$ cat src/rtl/host_chan_intr_sched.sv
// Interrupt write scheduler for the host channel.
// Per-vector request tracking (IDLE / PENDING / INFLIGHT + replay), a
// round-robin pick among pending vectors, a single Avalon command register,
// and a response tracker that bounds the number of writes awaiting response.
module host_chan_intr_sched #(
    parameter int NUM_INTR     = 4,
    parameter int MAX_INFLIGHT = 2,
    parameter int ID_W         = (NUM_INTR > 1) ? $clog2(NUM_INTR) : 1
) (
    input  logic                                clk,
    input  logic                                reset_n,
    input  logic [NUM_INTR-1:0]                 intr_req,
    input  logic [NUM_INTR-1:0]                 intr_enable,
    output logic                                wr_write,
    output logic [ID_W-1:0]                     wr_intr_id,
    input  logic                                wr_waitrequest,
    input  logic                                wr_rsp_valid,
    input  logic [ID_W-1:0]                     wr_rsp_id,
    output logic                                busy,
    output logic [$clog2(MAX_INFLIGHT+1)-1:0]   inflight_cnt,
    output logic [15:0]                         issued_cnt,
    output logic                                err_unexpected_rsp
);

    localparam int CNT_W = $clog2(MAX_INFLIGHT + 1);

    typedef enum logic [1:0] {
        V_IDLE     = 2'd0,
        V_PENDING  = 2'd1,
        V_INFLIGHT = 2'd2
    } vstate_t;

    // Next vector index after v, wrapping at NUM_INTR.
    function automatic logic [ID_W-1:0] wrap_inc(input logic [ID_W-1:0] v);
        if (v == ID_W'(NUM_INTR - 1)) begin
            return '0;
        end
        return v + 1'b1;
    endfunction

    // (base + k) mod NUM_INTR for base < NUM_INTR and k < NUM_INTR.
    function automatic logic [ID_W-1:0] wrap_add(input logic [ID_W-1:0] base, input int k);
        logic [ID_W:0] sum;
        sum = {1'b0, base} + (ID_W+1)'(k);
        if (sum >= (ID_W+1)'(NUM_INTR)) begin
            sum = sum - (ID_W+1)'(NUM_INTR);
        end
        return sum[ID_W-1:0];
    endfunction

    logic                  cmd_valid_reg, cmd_valid_next;
    logic [ID_W-1:0]       cmd_id_reg, cmd_id_next;
    logic [ID_W-1:0]       rr_ptr_reg, rr_ptr_next;
    logic [CNT_W-1:0]      inflight_reg, inflight_next;
    logic [15:0]           issued_reg, issued_next;
    logic                  err_reg, err_next;

    logic                  accept;
    logic                  rsp_ok;
    logic                  launch;
    logic                  pick_found;
    logic [ID_W-1:0]       pick_id;
    logic [ID_W-1:0]       rr_eff;
    logic [NUM_INTR-1:0]   pending_vec;
    logic [NUM_INTR-1:0]   inflight_vec;
    logic [NUM_INTR-1:0]   present_hit;
    logic [NUM_INTR-1:0]   accept_hit;
    logic [NUM_INTR-1:0]   rsp_hit;
    logic [NUM_INTR-1:0]   cand;
    logic [2*NUM_INTR-1:0] rot;

    assign accept = cmd_valid_reg && !wr_waitrequest;
    assign rsp_ok = |rsp_hit;

    for (genvar gi = 0; gi < NUM_INTR; gi++) begin : g_vec
        vstate_t st_reg, st_next;
        logic    replay_reg, replay_next;
        logic    req_ok;

        assign req_ok          = intr_req[gi] && intr_enable[gi];
        assign present_hit[gi] = cmd_valid_reg && (cmd_id_reg == ID_W'(gi));
        assign accept_hit[gi]  = present_hit[gi] && !wr_waitrequest;
        // A response only counts for a vector actually awaiting one.
        assign rsp_hit[gi]     = wr_rsp_valid && (wr_rsp_id == ID_W'(gi)) &&
                                 (st_reg == V_INFLIGHT) && (inflight_reg != '0);
        assign pending_vec[gi]  = (st_reg == V_PENDING);
        assign inflight_vec[gi] = (st_reg == V_INFLIGHT);

        // Vector state register.
        always_ff @(posedge clk or negedge reset_n) begin
            if (!reset_n) begin
                st_reg     <= V_IDLE;
                replay_reg <= 1'b0;
            end else begin
                st_reg     <= st_next;
                replay_reg <= replay_next;
            end
        end

        // Vector next-state: coalesce, issue, replay and disable handling.
        always_comb begin
            st_next     = st_reg;
            replay_next = replay_reg;
            case (st_reg)
                V_IDLE: begin
                    if (req_ok) begin
                        st_next = V_PENDING;
                    end
                end
                V_PENDING: begin
                    // A presented command must complete even if disabled.
                    if (accept_hit[gi]) begin
                        st_next = V_INFLIGHT;
                    end else if (!intr_enable[gi] && !present_hit[gi]) begin
                        st_next = V_IDLE;
                    end
                end
                V_INFLIGHT: begin
                    if (rsp_hit[gi]) begin
                        st_next     = ((replay_reg && intr_enable[gi]) || req_ok) ? V_PENDING : V_IDLE;
                        replay_next = 1'b0;
                    end else if (!intr_enable[gi]) begin
                        replay_next = 1'b0;
                    end else if (req_ok) begin
                        replay_next = 1'b1;
                    end
                end
                default: begin
                    st_next     = V_IDLE;
                    replay_next = 1'b0;
                end
            endcase
        end
    end

    // Pending, still-enabled vectors; the one being accepted now is excluded
    // so a back-to-back pick never reissues it.
    assign cand = pending_vec & intr_enable & ~accept_hit;

    // Round-robin start point, already advanced past a command accepted now.
    always_comb begin
        rr_eff = rr_ptr_reg;
        if (accept) begin
            rr_eff = wrap_inc(cmd_id_reg);
        end
    end

    // First candidate at or after rr_eff; scanning downward leaves the lowest offset.
    always_comb begin
        rot        = {cand, cand} >> rr_eff;
        pick_found = 1'b0;
        pick_id    = '0;
        for (int k = NUM_INTR - 1; k >= 0; k--) begin
            if (rot[k]) begin
                pick_found = 1'b1;
                pick_id    = wrap_add(rr_eff, k);
            end
        end
    end

    // Outstanding count after this cycle's acceptance and response.
    always_comb begin
        inflight_next = inflight_reg;
        if (accept && !rsp_ok) begin
            inflight_next = inflight_reg + 1'b1;
        end else if (!accept && rsp_ok) begin
            inflight_next = inflight_reg - 1'b1;
        end
    end

    // Launch only when the new command could be accepted without exceeding the limit.
    assign launch = (!cmd_valid_reg || accept) && pick_found &&
                    (inflight_next < CNT_W'(MAX_INFLIGHT));

    // Command register, pointer, counters and sticky error next values.
    always_comb begin
        cmd_valid_next = cmd_valid_reg;
        cmd_id_next    = cmd_id_reg;
        if (launch) begin
            cmd_valid_next = 1'b1;
            cmd_id_next    = pick_id;
        end else if (accept) begin
            cmd_valid_next = 1'b0;
        end
        rr_ptr_next = rr_eff;
        issued_next = issued_reg + {15'd0, accept};
        err_next    = err_reg || (wr_rsp_valid && !rsp_ok);
    end

    // Shared scheduler state.
    always_ff @(posedge clk or negedge reset_n) begin
        if (!reset_n) begin
            cmd_valid_reg <= 1'b0;
            cmd_id_reg    <= '0;
            rr_ptr_reg    <= '0;
            inflight_reg  <= '0;
            issued_reg    <= '0;
            err_reg       <= 1'b0;
        end else begin
            cmd_valid_reg <= cmd_valid_next;
            cmd_id_reg    <= cmd_id_next;
            rr_ptr_reg    <= rr_ptr_next;
            inflight_reg  <= inflight_next;
            issued_reg    <= issued_next;
            err_reg       <= err_next;
        end
    end

    assign wr_write           = cmd_valid_reg;
    assign wr_intr_id         = cmd_id_reg;
    assign inflight_cnt       = inflight_reg;
    assign issued_cnt         = issued_reg;
    assign err_unexpected_rsp = err_reg;
    assign busy               = |(pending_vec | inflight_vec);

endmodule

$ cat config.mk
export PLATFORM = asap7
export DESIGN_NAME = host_chan_intr_sched
export DESIGN_NICKNAME = d
export VERILOG_FILES = /design/src/rtl/host_chan_intr_sched.sv
export SDC_FILE = /design/constraint.sdc
export NUM_CORES = 1
export LEC_CHECK = 0
export BUFFER_PORTS_ARGS = -buffer_cell BUFx2_ASAP7_75t_R
export CORE_UTILIZATION = 55
export CORNER = TC
export CTS_BUF_LIST = BUFx8_ASAP7_75t_R
export DETAILED_ROUTE_END_ITERATION = 8
export GPL_ROUTABILITY_DRIVEN = 1
export PLACE_DENSITY_LB_ADDON = 0.08
export RECOVER_POWER = 100
export SLEW_MARGIN = 40
export SYNTH_ARGS = -nofsm -noshare
export SYNTH_HDL_FRONTEND = slang
export SYNTH_SLANG_ARGS = --single-unit
$ cat constraint.sdc
# times in ps, capacitances in fF
create_clock -name clk -period 958 [get_ports clk]
set_clock_uncertainty 15 [all_clocks]
set_input_delay 0 -clock clk [delete_from_list [all_inputs] [get_ports clk]]
set_output_delay 0 -clock clk [all_outputs]
set_load 1 [all_outputs]
==> impl_metrics.tcl, run 1 <==
set metrics [dict create \
    slew_headroom 0.506 \
    cts-buffers-inserted 5 \
    syn_to_final_growth_pct 26.8 \
    wl_um 585 \
    die_area_um2 91.2 \
    synth_seq_area_share 0.435 \
    finalSetupTns_ps 0 \
    routabilityCongestion 0.528 \
    row_count 27 \
    vias 2399 \
    setup_viol 0 \
    yosys-top-cells-area "DFFASRHQNx1, XNOR2x2, INVx1, OA21x2, AND3x1" \
    synth.cell_area_um2 31.3 \
    reg2reg_from "wr_write$_DFFE_PN0P_" \
    placed_area_um2 36.8 \
    synthFlopType "DFFASRHQNx1" \
    critical_path.max_fanout 9 \
    dp_hpwl_um 414 \
    status "finished, final reports clean" \
    total_power_uw 225 \
    final_cell_area_um2 39.8 \
    num-nets-final 345 \
    grt_pass1_vias 2213 \
    first_pass_iters 3 \
    dpl_worst_slack_ps 537 \
    p_leak_uw 0.0262 \
    clockBufferDepth 2 \
    worst_pin_slew_ps 158 \
    fp.dieH_um 9.55 \
    report.final.slew_viol_count 0 \
    start_util 0.573 \
    fin_ws_ps 535 \
    cts_resized 0 \
    synthDominantCellAreaShare 0.435 \
    period_needed_ps 423 \
    ff2ff_path_depth 7 \
    die_w_um 9.55 \
    grt_pass1_wl_um 957 \
    critPathCaptureType "flop" \
    r2r_slack_ps 535 \
    ir_worst_vdd_mv 1.33 \
    largest_register_ff_count 16 \
    post-route-drc-count 0 \
    synth.largest_area_cell "DFFASRHQNx1" \
    fmax_mhz 2370 \
    first_iter_violations 29 \
    grt_max_degree 37 \
    synth_most_common_cell "INVx1" \
    power_density_nw_per_um2 5660 \
    dp.cells 352 \
    clk_latency_ps 49 \
    min_period_over_period 0.441 \
    min_to "g_vec[0].st_reg[1]$_DFFE_PN0P_" \
    synthArstFlopShare 1.00 \
    ys_warn_count 1 \
    cts_tree "built" \
    final_cells 386 \
    wire_per_inst_um 1.52 \
    n_antenna_cell 0 \
    drive_gt1_frac 0.377 \
    worstHoldPathCells 5 \
    regToRegEndpoint "issued_cnt[15]$_DFF_PN0_" \
    cp.required_ps 973 \
    crit_type "reg -> reg" \
    min_from "wr_rsp_id[1]" \
    ys_ff_latch 36 \
    hp-class "in -> reg" \
    clockRootBuffer "BUFx8" \
    maxCapViolCount 0 \
    num_io_pins 37 \
    ys_types 29 \
    critPathLaunch "wr_write$_DFFE_PN0P_" \
    synthCells 231 \
    clk_pin_slew_ps 16 \
    final-hold-violation-count 0 \
    grt_use_total 0.0839 \
    synthTopCellsByCount "INVx1, DFFASRHQNx1, OA21x2, AND3x1, AO21x1" \
    grt.overflow.total 0 \
    clock-sinks 36 \
    vias_per_cell 6.22 \
    port-buffer-count 36 \
    arrival_ps 438 \
    grt_setup_unrepaired "no" \
    syn_area_per_cell_um2 0.136 \
    crit_path_start_kind "flop" \
    ctsHtreeMaxLevel 2 \
    drtAntennaViolNets 0 \
    coreArea_um2 54.7 \
]
[where the power goes]
| part | switching [uW] | leakage [uW] | internal, uW |
|---|---|---|---|
| registers | 18.7 | 0.00624 | 64.0 |
| logic | 47.8 | 0.0185 | 58.9 |
| clock network | 16.8 | 0.00142 | 18.9 |
[cell type report]
cell class	count	area (um2)
flip-flops and latches	36	13.6
well taps	54	1.57
repair buffers	62	4.52
clock buffers	5	0.875
tie cells	36	1.57
inverters	46	2.01
clock inverters	3	0.219
fillers	300	15.0
multi-input cells	144	15.3
[worst max-delay path, cell delays in order (launching register included)]
cell	delay [ps]
DFFASRHQNx1	85
OR5x1	65
OR4x1	55
OR4x1	54
OR4x1	46
OR2x2	30
OR3x1	37
XNOR2x1	14
[routing by layer]
metal | wire length, um | vias up | GRT usage
M3 | 290 | 137 | 0.166
M2 | 213 | 1288 | 0.180
M5 | 28 | 0 | 0.0384
M1 | - | 946 | -
M4 | 52 | 28 | 0.0262
M6 | 0 | 0 | 0
M7 | 0 | - | 0
[cells by family (layout without fill, tap and decap cells)]
family,Yosys count,after routing,synth area share
buf+inv,50,116,0.0740
flops,36,36,0.435
xor+xnor,14,14,0.0721
simple gates,71,71,0.209
other cells,1,36,0.00140
compound gates,59,59,0.208
[stage by stage]
step | hold WS (ps) | util
2_1_floorplan | -36.2 | -
3_3_place_gp | 13.2 | 0.672
3_5_place_dp | 12.9 | 0.672
4_1_cts | 0.825 | 0.727
5_1_grt | 2.60 | 0.727
6_report | 1.49 | 0.727
[timing repair]
action	CTS	global route
setup buffers	0	0
hold buffers	26	0
endpoints found under the hold margin	47	0
[placed cells by master, fill, tap and decap left out]
cell,n
AND2x2,10
AND3x1,17
AND4x1,2
AND5x1,1
AO21x1,14
AO22x1,2
AO32x1,3
AO33x2,3
AOI211x1,1
AOI21x1,2
BUFx2,62
BUFx8,5
DFFASRHQNx1,36
INVx1,46
INVx2,1
INVx3,1
INVx4,1
NAND2x1,7
NAND3x1,2
NOR2x1,7
OA211x2,6
OA21x2,18
OA22x2,1
OA31x2,1
OAI21x1,8
OR2x2,3
OR3x1,13
OR4x1,8
OR5x1,1
TIEHIx1,36
XNOR2x1,1
XNOR2x2,13
[worst max path at each step]
stage	slack [ps]	depth (start not counted)	to
finish	535	7	issued_cnt[15]$_DFF_PN0_
global placement	541	7	issued_cnt[15]$_DFF_PN0_
CTS	538	7	issued_cnt[15]$_DFF_PN0_
floorplan	556	8	issued_cnt[15]$_DFF_PN0_
detailed placement	537	7	issued_cnt[15]$_DFF_PN0_
global route	528	7	issued_cnt[15]$_DFF_PN0_
(Power assumes the default switching activity.)
==> run 2: changes to the inputs <==
==> constraint.sdc (replaced) <==
# times in ps, capacitances in fF
create_clock -name clk -period 425 [get_ports clk]
set_clock_uncertainty 15 [all_clocks]
set_input_delay 0 -clock clk [delete_from_list [all_inputs] [get_ports clk]]
set_output_delay 0 -clock clk [all_outputs]
set_load 1 [all_outputs]
==> run 2 against run 1 <==
  * Flip-flop and latch count stayed put
  * Setup slack worse by 500 ps
  * Die area stayed put
  * Via count is 1.6% lower
  * Fmax is 7.5% higher
==> impl_metrics.tcl, run 2 (synthesis results as in run 1) <==
set metrics [dict create \
    status "finished, final reports clean" \
    first_pass_iters 4 \
    fillers 312 \
    final_cells 389 \
    fmax_mhz 2540 \
    drive_gt1_frac 0.379 \
    p_leak_uw 0.0265 \
    worstHoldPathCells 3 \
    crit_chain "OR5x1, OR4x1, OR4x1, OR4x1, OR2x2, OR3x1, XNOR2x1" \
    grt.overflow.total 0 \
    n_antenna_cell 0 \
    grt_pass1_wl_um 951 \
    dpl_worst_slack_ps 31.4 \
    grt_pass1_vias 2251 \
    cts-buffers-inserted 5 \
    critPathLaunch "issued_cnt[0]$_DFF_PN0_" \
    min_period_over_period 0.925 \
    slew_headroom 0.522 \
    grt_use_total 0.0821 \
    critical_path.max_fanout 4 \
    regToRegEndpoint "issued_cnt[15]$_DFF_PN0_" \
    cp_num_buf_inv 0 \
    clk_latency_ps 48 \
    arrival_ps 407 \
    finalSetupTns_ps 0 \
    total_power_uw 509 \
    largest_register_ff_count 16 \
    cts_tree "built" \
    coreArea_um2 54.7 \
    dp_hpwl_um 419 \
    cp.required_ps 439 \
    routabilityCongestion 0.541 \
    crit_path_start_kind "flop" \
    die_area_um2 91.2 \
    clk_pin_slew_ps 15 \
    grt.m3_usage 0.159 \
    dp.cells 356 \
    ctsHtreeMaxLevel 2 \
    num_io_pins 37 \
    grt_setup_unrepaired "no" \
    first_iter_violations 37 \
    clock-sinks 36 \
    syn_to_final_growth_pct 27.5 \
    wire_per_inst_um 1.45 \
    reg2reg_from "issued_cnt[0]$_DFF_PN0_" \
    period_needed_ps 393 \
    final_cell_mix "BUFx2, INVx1, DFFASRHQNx1, TIEHIx1, OA21x2" \
    worst_pin_slew_ps 153 \
    grt_max_degree 37 \
    drtAntennaViolNets 0 \
    vias 2361 \
    fp.dieH_um 9.55 \
    min_from "wr_rsp_id[0]" \
    r2r_slack_ps 32 \
    setup_viol 0 \
    min_to "g_vec[2].st_reg[1]$_DFFE_PN0P_" \
    critPathCaptureType "flop" \
    crit_type "reg -> reg" \
    fin_ws_ps 31.9 \
    grt_use_m2 0.183 \
    port-buffer-count 36 \
    num-nets-final 348 \
    final-hold-violation-count 0 \
    power_density_nw_per_um2 12700 \
    critPathTopFamily "simple AND/OR/NAND/NOR gates" \
    cts_resized 0 \
    ir_worst_vdd_mv 3.24 \
    wl_um 564 \
    grt_use_m4 0.0317 \
    vias_per_cell 6.07 \
    start_util 0.573 \
    crit_slowest_cell "DFFASRHQNx1" \
    row_count 27 \
    hp-class "in -> reg" \
    die_w_um 9.55 \
    top_usage_layer "M2" \
    maxCapViolCount 0 \
    cpMostUsedCell "OR4x1" \
    critPathMaxStageDelay_ps 71 \
    clockRootBuffer "BUFx8" \
    layout_commonest_cell "BUFx2" \
    clockBufferDepth 2 \
    hold_ws_ps 1.56 \
    report.final.slew_viol_count 0 \
    post-route-drc-count 0 \
    ff2ff_path_depth 7 \
]
==> run 2: through the flow <==
step	utilization	area, um2
after floorplan	-	32.9
after global placement	0.678	37.1
after detailed placement	0.678	37.1
after CTS	0.731	40.0
after global routing	0.730	40.0
final	0.730	40.0
==> run 2: layer usage <==
metal	vias up	share of wire	wire length (um)
M1	952	-	-
M2	1268	0.39	219
M3	113	0.48	271
M4	28	0.085	48
M5	0	0.044	25
M6	0	0	0
M7	-	0	0
==> run 2: worst register-to-register path: cells and delay by family (launching register included) <==
family / cells / stage delay, ps
and+or+nand+nor: 6 / 274
DFF: 1 / 71
xor gates and xnor gates: 1 / 14
==> run 2: layout make-up <==
cell class	instances	area, um2	area share
multi-input combinational	144	15.3	0.384
sequential	36	13.6	0.341
timing repair buffer	65	4.77	0.119
inverter	46	2.01	0.0503
tap	54	1.57	0.0394
tie	36	1.57	0.0394
clock buffer	5	0.875	0.0219
clock inverter	3	0.175	0.00438
==> run 2: report_power, final <==
group,switching [uW],total [uW],internal (uW)
Sequential,34.4,179,144
Combinational,116,253,137
Clock,35.4,77.4,42.0
==> run 2: worst max path at each step <==
| stage | end | cells past startpoint |
|---|---|---|
| after floorplan | issued_cnt[15]$_DFF_PN0_ | 8 |
| after CTS | issued_cnt[15]$_DFF_PN0_ | 7 |
| after detailed placement | issued_cnt[15]$_DFF_PN0_ | 7 |
| final | issued_cnt[15]$_DFF_PN0_ | 7 |
| after global placement | issued_cnt[15]$_DFF_PN0_ | 7 |
| after global routing | issued_cnt[15]$_DFF_PN0_ | 7 |
==> run 2: what timing repair did <==
| action | CTS | global route |
|---|---|---|
| hold endpoints to repair | 47 | 0 |
| hold buffers | 25 | 0 |
| setup buffers | 0 | 0 |
